File: config.mk
export PLATFORM = asap7
export DESIGN_NAME = seg7_mux_driver
export DESIGN_NICKNAME = d
export VERILOG_FILES = /design/src/rtl/seg7_pkg.sv /design/src/rtl/seg7_mux_driver_bcd_to_seg7.sv /design/src/rtl/seg7_mux_driver.sv
export SDC_FILE = /design/constraint.sdc
export NUM_CORES = 1
export LEC_CHECK = 0
export BUFFER_PORTS_ARGS = -buffer_cell BUFx2_ASAP7_75t_R
export CORE_ASPECT_RATIO = 2
export CORE_MARGIN = 1
export CORE_UTILIZATION = 53
export CORNER = TC
export CTS_BUF_LIST = BUFx4_ASAP7_75t_R BUFx8_ASAP7_75t_R BUFx16f_ASAP7_75t_R
export DETAILED_ROUTE_END_ITERATION = 12
export GPL_TIMING_DRIVEN = 1
export PLACE_DENSITY = 0.79
export REMOVE_ABC_BUFFERS = 1
export SYNTH_ARGS = -nofsm -noshare
export SYNTH_HDL_FRONTEND = slang
export SYNTH_HIERARCHICAL = 1
export SYNTH_MINIMUM_KEEP_SIZE = 0
export SYNTH_SLANG_ARGS = --single-unit
File: constraint.sdc
# times in ps, capacitances in fF
create_clock -name clk -period 340 [get_ports clk]
set_input_delay 17 -clock clk [delete_from_list [all_inputs] [get_ports clk]]
set_output_delay 17 -clock clk [all_outputs]
set_load 2 [all_outputs]
File: src/rtl/seg7_pkg.sv
// rtl/seg7_pkg.sv - shared states and segment patterns for the 2-digit 7-segment mux driver
package seg7_pkg;

    typedef enum logic [1:0] {
        S_TENS  = 2'd0,
        S_GAP1  = 2'd1,
        S_UNITS = 2'd2,
        S_GAP2  = 2'd3
    } state_t;

    // Active-high patterns, bit order {g,f,e,d,c,b,a}
    localparam logic [6:0] SEG_OFF  = 7'h00;
    localparam logic [6:0] SEG_DASH = 7'h40;
    localparam logic [6:0] DIG_0    = 7'h3F;
    localparam logic [6:0] DIG_1    = 7'h06;
    localparam logic [6:0] DIG_2    = 7'h5B;
    localparam logic [6:0] DIG_3    = 7'h4F;
    localparam logic [6:0] DIG_4    = 7'h66;
    localparam logic [6:0] DIG_5    = 7'h6D;
    localparam logic [6:0] DIG_6    = 7'h7D;
    localparam logic [6:0] DIG_7    = 7'h07;
    localparam logic [6:0] DIG_8    = 7'h7F;
    localparam logic [6:0] DIG_9    = 7'h6F;

endpackage

File: src/rtl/seg7_mux_driver_bcd_to_seg7.sv
// rtl/seg7_mux_driver_bcd_to_seg7.sv - combinational BCD to active-high 7-segment decoder
module bcd_to_seg7
    import seg7_pkg::*;
(
    input  logic [3:0] bcd,
    output logic [6:0] pattern
);

    always_comb begin
        pattern = SEG_DASH;
        case (bcd)
            4'd0: pattern = DIG_0;
            4'd1: pattern = DIG_1;
            4'd2: pattern = DIG_2;
            4'd3: pattern = DIG_3;
            4'd4: pattern = DIG_4;
            4'd5: pattern = DIG_5;
            4'd6: pattern = DIG_6;
            4'd7: pattern = DIG_7;
            4'd8: pattern = DIG_8;
            4'd9: pattern = DIG_9;
            default: pattern = SEG_DASH;
        endcase
    end

endmodule

File: src/rtl/seg7_mux_driver.sv
// rtl/seg7_mux_driver.sv - 2-digit multiplexed 7-segment driver with dead time and per-frame digit latch
module seg7_mux_driver
    import seg7_pkg::*;
#(
    parameter int REFRESH_DIV = 50000,
    parameter int DEAD_CYC    = 4,
    parameter bit ACTIVE_LOW  = 1'b1
) (
    input  logic       clk,
    input  logic       rst_n,
    input  logic [3:0] chuc,
    input  logic [3:0] donvi,
    input  logic       blank_lead,
    output logic [6:0] seg,
    output logic [1:0] an
);

    localparam int MAX_LEN = (REFRESH_DIV > DEAD_CYC) ? REFRESH_DIV : DEAD_CYC;
    localparam int CW      = $clog2(MAX_LEN + 1);

    localparam logic [CW-1:0] REF_LAST  = CW'(REFRESH_DIV - 1);
    localparam logic [CW-1:0] DEAD_LAST = CW'(DEAD_CYC - 1);
    localparam logic [6:0]    SEG_POL   = ACTIVE_LOW ? 7'h7F : 7'h00;
    localparam logic [1:0]    AN_POL    = ACTIVE_LOW ? 2'b11 : 2'b00;

    state_t        state, state_nxt;
    logic [CW-1:0] cnt, cnt_nxt, cnt_last;
    logic [3:0]    shadow_tens, shadow_units;
    logic [3:0]    eff_tens, eff_units, dec_in;
    logic [6:0]    dec_pat, seg_nxt;
    logic [1:0]    an_nxt;
    logic          latch_now;

    assign latch_now = (state == S_TENS) && (cnt == '0);

    // On the latch edge the shadow still holds last frame's digits, so show what is being captured
    assign eff_tens  = latch_now ? chuc  : shadow_tens;
    assign eff_units = latch_now ? donvi : shadow_units;
    assign dec_in    = (state == S_UNITS) ? eff_units : eff_tens;

    bcd_to_seg7 u_dec (
        .bcd     (dec_in),
        .pattern (dec_pat)
    );

    always_ff @(posedge clk or negedge rst_n) begin
        if (!rst_n) begin
            state <= S_TENS;
            cnt   <= '0;
        end else begin
            state <= state_nxt;
            cnt   <= cnt_nxt;
        end
    end

    always_comb begin
        state_nxt = state;
        cnt_nxt   = cnt + CW'(1);
        cnt_last  = ((state == S_TENS) || (state == S_UNITS)) ? REF_LAST : DEAD_LAST;
        if (cnt == cnt_last) begin
            cnt_nxt = '0;
            case (state)
                S_TENS:  state_nxt = S_GAP1;
                S_GAP1:  state_nxt = S_UNITS;
                S_UNITS: state_nxt = S_GAP2;
                S_GAP2:  state_nxt = S_TENS;
                default: state_nxt = S_TENS;
            endcase
        end
    end

    always_comb begin
        an_nxt  = 2'b00;
        seg_nxt = SEG_OFF;
        case (state)
            S_TENS: begin
                seg_nxt = dec_pat;
                an_nxt  = (blank_lead && (eff_tens == 4'd0)) ? 2'b00 : 2'b10;
            end
            S_UNITS: begin
                seg_nxt = dec_pat;
                an_nxt  = 2'b01;
            end
            default: begin
                an_nxt  = 2'b00;
                seg_nxt = SEG_OFF;
            end
        endcase
    end

    always_ff @(posedge clk or negedge rst_n) begin
        if (!rst_n) begin
            shadow_tens  <= 4'd0;
            shadow_units <= 4'd0;
        end else if (latch_now) begin
            shadow_tens  <= chuc;
            shadow_units <= donvi;
        end
    end

    // Polarity is folded in here so "off" is a single XOR constant for both reset and gaps
    always_ff @(posedge clk or negedge rst_n) begin
        if (!rst_n) begin
            seg <= SEG_POL;
            an  <= AN_POL;
        end else begin
            seg <= seg_nxt ^ SEG_POL;
            an  <= an_nxt ^ AN_POL;
        end
    end

endmodule

==> impl_metrics.ini, run 1 <==
[status]
status = finished, violations left
violations = setup timing

[drt]
wl_um = 507
drt_iter0_markers = 60
postRouteAntennaNets = 0
drc = 0
dr.pass1.iters = 4
vias_per_cell = 5.51
via_count = 1941
wl_per_cell_um = 1.44

[final_layout]
layout-drive-gt1-share_pct = 42.1
multi_input_area_sq_um = 11.9
nets = 291
diodes = 0
seqCellArea_sq_um = 13.3
stdcell_area_sq_um = 36.3
area_delta_synth_final_pct = 37.8
fill_cells = 234

[clock_tree]
clk_latency_ps = 55
htreeDepth = 2
cts_max_path_buffers = 2
clock-sinks = 35
numCtsBuffers = 5
cts_root_buf = BUFx4
cts_tree = done
cts.clk_slew.worst_paths_ps = 20

[sta]
worst_slew_pin_slew_ps = 170
fin_crit_sh_pct = 102
slew_violations = 0
rsz0062_at_grt = true
fin_crit_ps = 348
fin_skew_ps = 3.16
hold_viol = 0
max_freq_mhz = 2870
setup_viol = 6
setup_slack_ps = -8.15
tns_ps = -30.8
fin_hold_ws_ps = 2.44
max_slew_margin_pct = 46.9

[setup_path]
startpoint_type = flop
cp.arrival_ps = 384
critPathMaxFanout = 5
cp-end-kind = flop
worstSetupPathType = flop to flop
cp.required_ps = 376

[global_route]
grt_remaining_overflow = 0
grtUsageTotal_pct = 7.71
grt_pass1_vias = 1953
grt_pass1_wl_um = 832
grt_max_degree = 36

[synthesis]
syn-cell-area_sq_um = 26.4
synth_area_per_cell_sq_um = 0.149
yosysSeqAreaShare_pct = 50.3
ys.flop_type = DFFASRHQNx1
synth-seq-cells = 35
yosys_warnings = 33
async_flop_share_pct = 100
synth.distinct_cells = 28
synth_cells = 177

[place]
gp_congestion = 0.556
dpl_cell_area_sq_um = 33.9
dpl.hpwl_um = 375
dpl_worst_slack_ps = -26.2
portBuffers = 19

[die]
rows = 36
die_x_um = 6.99
die_area_sq_um = 83.7
fp.dieH_um = 12.0
core_sq_um = 47.8
start_util_pct = 55.2
io_pins = 20

[job]
drv_cap = 0

[power_and_ir_drop]
leakagePower_uw = 0.0300
peakVddDrop_mv = 2.97
p_per_area_nw_per_um2 = 5380

[hold_path]
min_path_type = input port to async pin
worst max-delay path: stages (launching register included):
cell and delay (ps):
DFFASRHQNx1 67, AND4x1 30, AND3x4 29, BUFx6f 20, AO21x1 24, OA211x2 38, AO21x2 34, BUFx3 23
OR3x1 32, AND3x1 20, NAND2x1 12
sequential cells by signal, indices dropped and copies added, names as in the netlist:
register      flops
an                2
cnt              16
seg               7
shadow_tens       4
shadow_units      4
state             2
cell families after synthesis:
group | count (synthesis) | synth area share (%)
buffers and inverters | 32 | 6.14
AND/OR/NAND/NOR | 58 | 21.2
XOR/XNOR | 9 | 5.47
AO/OA/AOI/OAI | 42 | 16.7
flip-flops | 35 | 50.3
other | 1 | 0.166
per-layer routing:
metal	up-vias	track usage [%]	wire length [um]
M7	-	0	0
M6	0	0	0
M5	0	3.51	22
M4	20	2.01	24
M3	81	19.3	314
M2	1078	11.8	145
M1	762	-	-
report_power, final:
part / switching (uW) / total [uW] / leakage (uW) / internal [uW]
combinational: 16.9 / 31.2 / 0.0233 / 14.3
sequential: 1.18 / 88.2 / 0.00580 / 87.0
clock: 38.8 / 76.0 / 0.000887 / 37.2
total: 56.9 / 195 / 0.0300 / 138
cell usage in the layout (no fill, tap or decap), types with 2 or more instances in the layout:
master / count
XOR2x2: 8
INVx1: 24
AO21x1: 14
BUFx6f: 3
AO21x2: 3
BUFx4: 5
AND2x2: 4
OR4x1: 6
INVx2: 4
NOR2x1: 4
NAND2x1: 12
OA211x2: 4
AND3x1: 9
OR2x2: 2
AND4x1: 3
BUFx2: 29
OR3x1: 6
NAND2x2: 3
OR5x1: 2
DFFASRHQNx1: 35
AND3x4: 2
BUFx3: 35
TIEHIx1: 35
AOI21x1: 2
OAI21x1: 8
OA21x2: 9
AND4x2: 2
per-stage QoR:
| step | utilization (%) | power (uW) | cells |
|---|---|---|---|
| after global routing | 76.1 | 200 | 352 |
| after detailed placement | 71.0 | 119 | 330 |
| final | 76.1 | 195 | 352 |
| after CTS | 75.6 | 195 | 351 |
| after global placement | 71.0 | 119 | 330 |
| after floorplan | - | 108 | 206 |
cell usage after synthesis, types with 6 or more instances:
library cell	n	area (sq um)
INVx1	27	1.18
DFFASRHQNx1	35	13.3
OR3x1	6	0.525
AO21x1	17	1.49
OR4x1	6	0.612
OAI21x1	8	0.933
NAND2x1	14	1.22
XOR2x2	8	1.28
AND3x1	11	0.962
OA21x2	9	0.919
what timing repair did:
action / in CTS / in global routing
pin swaps: 7 / 3
resized for setup: 12 / 2
hold buffers: 9 / 0
setup buffers: 3 / 1
setup endpoints to repair: 7 / 7
cloned: 2 / 0
endpoints found under the hold margin: 34 / 0
final cells by class:
type | instances | area share, %
inverters | 27 | 3.37
multi-input cells | 109 | 32.6
repair buffers | 67 | 15.4
clock inverters | 1 | 0.161
clock buffers | 6 | 1.89
flip-flops and latches | 35 | 36.5
well taps | 72 | 5.78
tie cells | 35 | 4.21
worst paths after layout:
check	from	end	slack (ps)	cells after the start
max	cnt[5]$_DFF_PN0_	seg[0]$_DFF_PN1_	-8	10
min	rst_n	cnt[5]$_DFF_PN0_	2	2
max reg2reg	cnt[5]$_DFF_PN0_	seg[0]$_DFF_PN1_	-8	10
min reg2reg	cnt[0]$_DFF_PN0_	cnt[0]$_DFF_PN0_	73	1
max in group asynchronous	rst_n	an[1]$_DFF_PN1_	255	2
min in group clk	donvi[3]	shadow_units[3]$_DFF_PN0_	3	3
Power figures use the tool's default switching activity.
==> inputs of run 2 (changes only) <==
--- a/config.mk
+++ b/config.mk
@@ -8,12 +8,12 @@
 export BUFFER_PORTS_ARGS = -buffer_cell BUFx2_ASAP7_75t_R
 export CORE_ASPECT_RATIO = 2
 export CORE_MARGIN = 1
-export CORE_UTILIZATION = 53
+export CORE_UTILIZATION = 35
 export CORNER = TC
 export CTS_BUF_LIST = BUFx4_ASAP7_75t_R BUFx8_ASAP7_75t_R BUFx16f_ASAP7_75t_R
 export DETAILED_ROUTE_END_ITERATION = 12
 export GPL_TIMING_DRIVEN = 1
-export PLACE_DENSITY = 0.79
+export PLACE_DENSITY = 0.58
 export REMOVE_ABC_BUFFERS = 1
 export SYNTH_ARGS = -nofsm -noshare
 export SYNTH_HDL_FRONTEND = slang
==> run 2 against run 1 <==
  * The run still ends with setup timing unresolved
  * Worst hold slack got worse by 0.93 ps
  * Via count fell by 2.9%
  * Cell count rose by 6.0%
  * Utilization fell by 26 points
  * Highest routed layer unchanged
  * Count of clock-buffer cells in the layout rose by 1
  * Critical path depth did not move
  * Flip-flop and latch count did not move
  * First-iteration DRC count fell by 33%
  * Power rose by 6.4%
  * Largest cell class unchanged
  * Critical path type unchanged
==> impl_metrics.ini, run 2 (synthesized netlist as in run 1, its figures left out) <==
[status]
status = finished, violations left
violations = setup timing

[die]
die_x_um = 8.14
start_util_pct = 35.6
rows = 45
die_area_sq_um = 116
io_pins = 20
core_sq_um = 74.1
fp.dieH_um = 14.3

[place]
gp_congestion = 0.480
dpl_worst_slack_ps = -25.7
dpl_cell_area_sq_um = 34.4
dp_cells = 348
dpl.hpwl_um = 390
portBuffers = 19

[drt]
drc = 0
vias_per_cell = 5.05
wl_per_cell_um = 1.35
wl_m3_um = 307
via_count = 1885
dr.pass1.iters = 2
drt_iter0_markers = 40
postRouteAntennaNets = 0
wl_m4_um = 22
top_layer = M5
wl_m2_um = 154
wl_um = 502

[power_and_ir_drop]
p_int_uw = 149
clkPwrFrac_pct = 42.9
peakVddDrop_mv = 2.00
pwr-share-seq_pct = 42.4
p_per_area_nw_per_um2 = 5600
power.switching_uw = 59.2
power_frac_comb_pct = 14.7
leakagePower_uw = 0.0305
swShare_pct = 28.5
finalPower_uw = 208

[global_route]
grt_max_degree = 36
grt_remaining_overflow = 0
grt_pass1_wl_um = 856
grtUsageTotal_pct = 5.86
grt_pass1_vias = 1917

[final_layout]
stdcell_area_sq_um = 37.1
top_register = cnt
diodes = 0
largest_reg_flops = 16
post-route-util_pct = 50.1
seqCellArea_sq_um = 13.3
layout_common_cells = 35 x DFFASRHQNx1, 35 x TIEHIx1, 34 x BUFx3
reg.largest.list = cnt (16), seg (7)
area_delta_synth_final_pct = 40.7
layout-drive-gt1-share_pct = 42.4
fill_cells = 442
final_cells = 373
nets = 293
multi_input_area_sq_um = 11.7

[setup_path]
slowest_delay_ps = 64
crit_chain = AND4x1 > AND4x2 > BUFx6f > AND3x1 > AO221x1 > OA21x2 > INVx2 > AO21x1 > OA211x2 > NAND2x1
cp.arrival_ps = 386
cp_slowest_cell = DFFASRHQNx1
cp.required_ps = 376
critPathMaxFanout = 6
worstSetupPathType = flop to flop
startpoint_type = flop
cp-end-kind = flop

[sta]
max_slew_margin_pct = 48.0
max_freq_mhz = 2860
hold_viol = 0
fin_crit_ps = 350
setup_viol = 7
rsz0062_at_grt = true
worst_slew_pin_slew_ps = 166
setup_slack_ps = -9.86
slew_violations = 0
fin_skew_ps = 3.49
fin_crit_sh_pct = 103

[hold_path]
min_path_type = input port to flop

[clock_tree]
cts_max_path_buffers = 2
cts.clk_slew.worst_paths_ps = 23
clk_latency_ps = 56
cts_tree = done
clock-sinks = 35
cts_root_buf = BUFx4
numCtsBuffers = 5
htreeDepth = 2

[job]
drv_cap = 0
==> run 2: worst paths after layout <==
path | slack [ps] | cells after the start | start | end
min in group asynchronous | 3 | 2 | rst_n | cnt[1]$_DFF_PN0_
min reg2reg | 72 | 1 | cnt[0]$_DFF_PN0_ | cnt[0]$_DFF_PN0_
min | 2 | 4 | blank_lead | an[1]$_DFF_PN1_
max | -10 | 10 | cnt[2]$_DFF_PN0_ | seg[5]$_DFF_PN1_
max reg2reg | -10 | 10 | cnt[2]$_DFF_PN0_ | seg[5]$_DFF_PN1_
max in group asynchronous | 260 | 2 | rst_n | an[0]$_DFF_PN1_
==> run 2: power by group through the flow <==
stage          clock [uW]  sequential, uW  combinational [uW]
6_report             89.1            88.2                30.6
5_1_grt              94.6            88.3                32.4
4_1_cts              90.6            88.2                30.5
3_5_place_dp            0            90.7                27.9
3_3_place_gp            0            90.6                27.8
2_1_floorplan           0            90.5                17.9
==> run 2: metal layers <==
metal,vias up,global-route usage (%)
M5,0,2.62
M6,0,0
M4,17,1.49
M7,-,0
M2,1052,9.77
M3,49,14.2
M1,767,-
==> run 2: through the flow <==
stage,hold WS (ps),TNS (ps)
finish,1.51,-40.9
floorplan,-9.67,-621
global placement,44.4,-123
global route,0.220,-109
CTS,0.629,-42.6
detailed placement,44.2,-139
==> run 2: cell type report <==
| type | count | area share, % |
|---|---|---|
| Sequential cell | 35 | 35.7 |
| Tie cell | 35 | 4.12 |
| Multi-Input combinational cell | 109 | 31.5 |
| Clock buffer | 7 | 2.32 |
| Clock inverter | 1 | 0.236 |
| Inverter | 27 | 3.30 |
| Tap cell | 90 | 7.07 |
| Timing Repair Buffer | 69 | 15.7 |
==> run 2: worst max-delay path: cells and delay by family (launching register included) <==
kind | cells | cell delay, ps
flip-flops | 1 | 64
buffers and inverters | 2 | 34
AO/OA/AOI/OAI | 4 | 114
AND/OR/NAND/NOR | 4 | 116
==> run 2: what timing repair did <==
| action | CTS | global route |
|---|---|---|
| endpoints found under the hold margin | 33 | 1 |
| setup buffers | 6 | 0 |
| endpoints found under the setup margin | 7 | 7 |
| hold buffers | 9 | 1 |
| resized for setup | 14 | 2 |
| gates cloned | 1 | 0 |
| pin swaps | 9 | 6 |
==> inputs of run 3 (changes only) <==
--- a/config.mk
+++ b/config.mk
@@ -7,7 +7,6 @@
 export LEC_CHECK = 0
 export BUFFER_PORTS_ARGS = -buffer_cell BUFx2_ASAP7_75t_R
 export CORE_ASPECT_RATIO = 2
-export CORE_MARGIN = 1
 export CORE_UTILIZATION = 35
 export CORNER = TC
 export CTS_BUF_LIST = BUFx4_ASAP7_75t_R BUFx8_ASAP7_75t_R BUFx16f_ASAP7_75t_R
@@ -17,6 +16,4 @@
 export REMOVE_ABC_BUFFERS = 1
 export SYNTH_ARGS = -nofsm -noshare
 export SYNTH_HDL_FRONTEND = slang
-export SYNTH_HIERARCHICAL = 1
-export SYNTH_MINIMUM_KEEP_SIZE = 0
 export SYNTH_SLANG_ARGS = --single-unit
==> constraint.sdc (replaced) <==
# times in ps, capacitances in fF
create_clock -name clk -period 340 [get_ports clk]
set_input_delay 17 -clock clk [delete_from_list [all_inputs] [get_ports clk]]
set_output_delay 17 -clock clk [all_outputs]
set_load 5 [all_outputs]
==> run 3 against run 2 <==
  * The run now ends clean
  * Global-route usage is 0.34 points higher
  * Synthesized cell count is 4.0% higher
  * Combinational power hardly changed
  * Sequential share of layout area is 0.25 points higher
  * Die area is 5.2% higher
  * Cell area is 0.71% lower
  * Register-to-register slack better by 20 ps
  * Utilization is 2.7 points lower
  * Routed wire length is 12% higher
  * Largest power group unchanged
==> impl_metrics.ini, run 3 <==
[status]
status = completed

[sta]
worst_slew_pin_slew_ps = 168
rsz0062_at_grt = false
fin_crit_sh_pct = 97.2
slew_violations = 0
fin_crit_ps = 330
hold_viol = 0
max_freq_mhz = 3030
setup_slack_ps = 9.67
fin_hold_ws_ps = 2.43
max_slew_margin_pct = 47.5
fin_skew_ps = 2.58
setup_viol = 0

[synthesis]
ys.flop_type = DFFASRHQNx1
yosys-top-cells-area = DFFASRHQNx1 47%, AND3x1 5.6%, XOR2x2 5.1%
synth_common_cells = 35 x DFFASRHQNx1, 20 x INVx1, 18 x AND3x1, 12 x NAND2x1, 12 x OAI21x1
synth_area_leader_cell = DFFASRHQNx1
synth_area_per_cell_sq_um = 0.153
synth_cells = 184
async_flop_share_pct = 100
yosys_warnings = 1
syn-cell-area_sq_um = 28.1
synth_most_common_cell = DFFASRHQNx1
yosysSeqAreaShare_pct = 47.2
synth.distinct_cells = 26
synth_top_area_share_pct = 47.2
synth-seq-cells = 35

[final_layout]
nets = 282
fill_cells = 433
largest_reg_flops = 16
diodes = 0
top_register = cnt
layout_common_cells = 35 x DFFASRHQNx1, 35 x TIEHIx1, 32 x BUFx2
stdcell_area_sq_um = 36.9
layout-drive-gt1-share_pct = 35.3
post-route-util_pct = 47.4
reg.largest.list = cnt (16), seg (7)
area_delta_synth_final_pct = 31.3

[power_and_ir_drop]
peakVddDrop_mv = 1.45
p_per_area_nw_per_um2 = 5730
finalPower_uw = 211
leakagePower_uw = 0.0271

[global_route]
top_usage_layer = M3
grt_pass1_wl_um = 901
m3_usage_pct = 16.3
grt_remaining_overflow = 0
grt_max_degree = 36
grtUsageTotal_pct = 6.20
grt_util_m4_pct = 1.69
grt.m2_usage_pct = 9.06
grt_pass1_vias = 1954

[die]
die_x_um = 8.33
rows = 46
core_sq_um = 77.8
start_util_pct = 36.1
die_area_sq_um = 122
io_pins = 20
fp.dieH_um = 14.7

[place]
dpl_worst_slack_ps = 13.0
dpl_cell_area_sq_um = 34.9
gp_congestion = 0.505
dpl.hpwl_um = 454
portBuffers = 19

[clock_tree]
clock-sinks = 35
cts_max_path_buffers = 2
clk_latency_ps = 55
cts.clk_slew.worst_paths_ps = 21
cts_tree = done
post_cts.repair.setup_buffers = 0
numCtsBuffers = 5
cts_root_buf = BUFx4
htreeDepth = 2

[setup_path]
worstSetupPathType = flop to flop
critPathMaxFanout = 2
cp.required_ps = 379
cp-end-kind = flop
cp.arrival_ps = 369
startpoint_type = flop

[drt]
wl_m4_um = 25
wl_um = 563
via_count = 1959
wl_per_cell_um = 1.55
dr.pass1.iters = 3
drc = 0
postRouteAntennaNets = 0
wl_m3_um = 368
vias_per_cell = 5.38
wl_m2_um = 153
drt_iter0_markers = 41

[hold_path]
min_path_type = input port to flop

[job]
drv_cap = 0
-- run 3: cell count changes in the layout (fill, tap and decap cells not counted), moves of 4 or more --
cell     before  now
BUFx3        34   20
AND3x1        9   18
AO221x1       1    7
AO21x1       14   10
INVx1        24   20
OAI21x1       8   12
-- run 3: logic make-up (layout without fill, tap and decap cells) --
| kind of cell | Yosys count | after routing | synth area share [%] |
|---|---|---|---|
| AO/OA/AOI/OAI | 49 | 49 | 20.8 |
| flip-flops | 35 | 35 | 47.2 |
| XOR/XNOR | 11 | 11 | 6.28 |
| other | 1 | 35 | 0.156 |
| AND/OR/NAND/NOR | 62 | 62 | 20.8 |
| buffers and inverters | 26 | 80 | 4.67 |
-- run 3: layout make-up --
| class | instances | area [sq um] | share of cell area [%] |
|---|---|---|---|
| inverter | 20 | 0.875 | 2.37 |
| clock buffer | 8 | 0.962 | 2.61 |
| multi-input combinational | 122 | 13.5 | 36.5 |
| sequential | 35 | 13.3 | 36.0 |
| timing repair buffer | 52 | 4.08 | 11.1 |
| tap | 92 | 2.68 | 7.28 |
| tie | 35 | 1.53 | 4.15 |
-- run 3: metrics by stage --
stage                     instances  TNS, ps
after floorplan                 212    -52.4
after global placement          343        0
after detailed placement        343        0
after CTS                       362        0
after global routing            364        0
final                           364        0
-- run 3: layer usage --
| layer | up-vias | part of all wire [%] |
|---|---|---|
| M5 | 0 | 3.0 |
| M3 | 49 | 65 |
| M2 | 1110 | 27 |
| M1 | 785 | - |
| M6 | 0 | 0 |
| M7 | - | 0 |
| M4 | 15 | 4.4 |
-- run 3: critical path, cell delays in order, from the launching register on --
cell and delay [ps]:
DFFASRHQNx1 61, OR5x1 55, OR5x1 54, OR5x1 53, OR3x1 36, XOR2x2 35, AND2x2 19
-- run 3: final timing paths --
check                                         startpoint                   endpoint  slack, ps  depth (start not counted)
worst max-delay path                    cnt[4]$_DFF_PN0_          cnt[15]$_DFF_PN0_         10                          6
worst min-delay path                            donvi[0]  shadow_units[0]$_DFF_PN0_          2                          3
worst max register to register          cnt[4]$_DFF_PN0_          cnt[15]$_DFF_PN0_         10                          6
worst min register to register  shadow_tens[1]$_DFF_PN0_   shadow_tens[1]$_DFF_PN0_         66                          1
max in group asynchronous                          rst_n           seg[1]$_DFF_PN1_        260                          2
min in group asynchronous                          rst_n  shadow_units[3]$_DFF_PN0_          3                          2
-- run 3: report_power, final --
part           total [uW]  leakage, uW  internal, uW  switching (uW)
combinational        30.7       0.0201          12.9            17.7
clock                91.5      0.00119          51.3            40.2
sequential           89.2      0.00581          87.3            1.89
-- run 3: timing repair --
action	CTS	global route
resized for setup	0	0
setup endpoints to repair	0	0
endpoints found under the hold margin	33	2
hold buffers	11	2
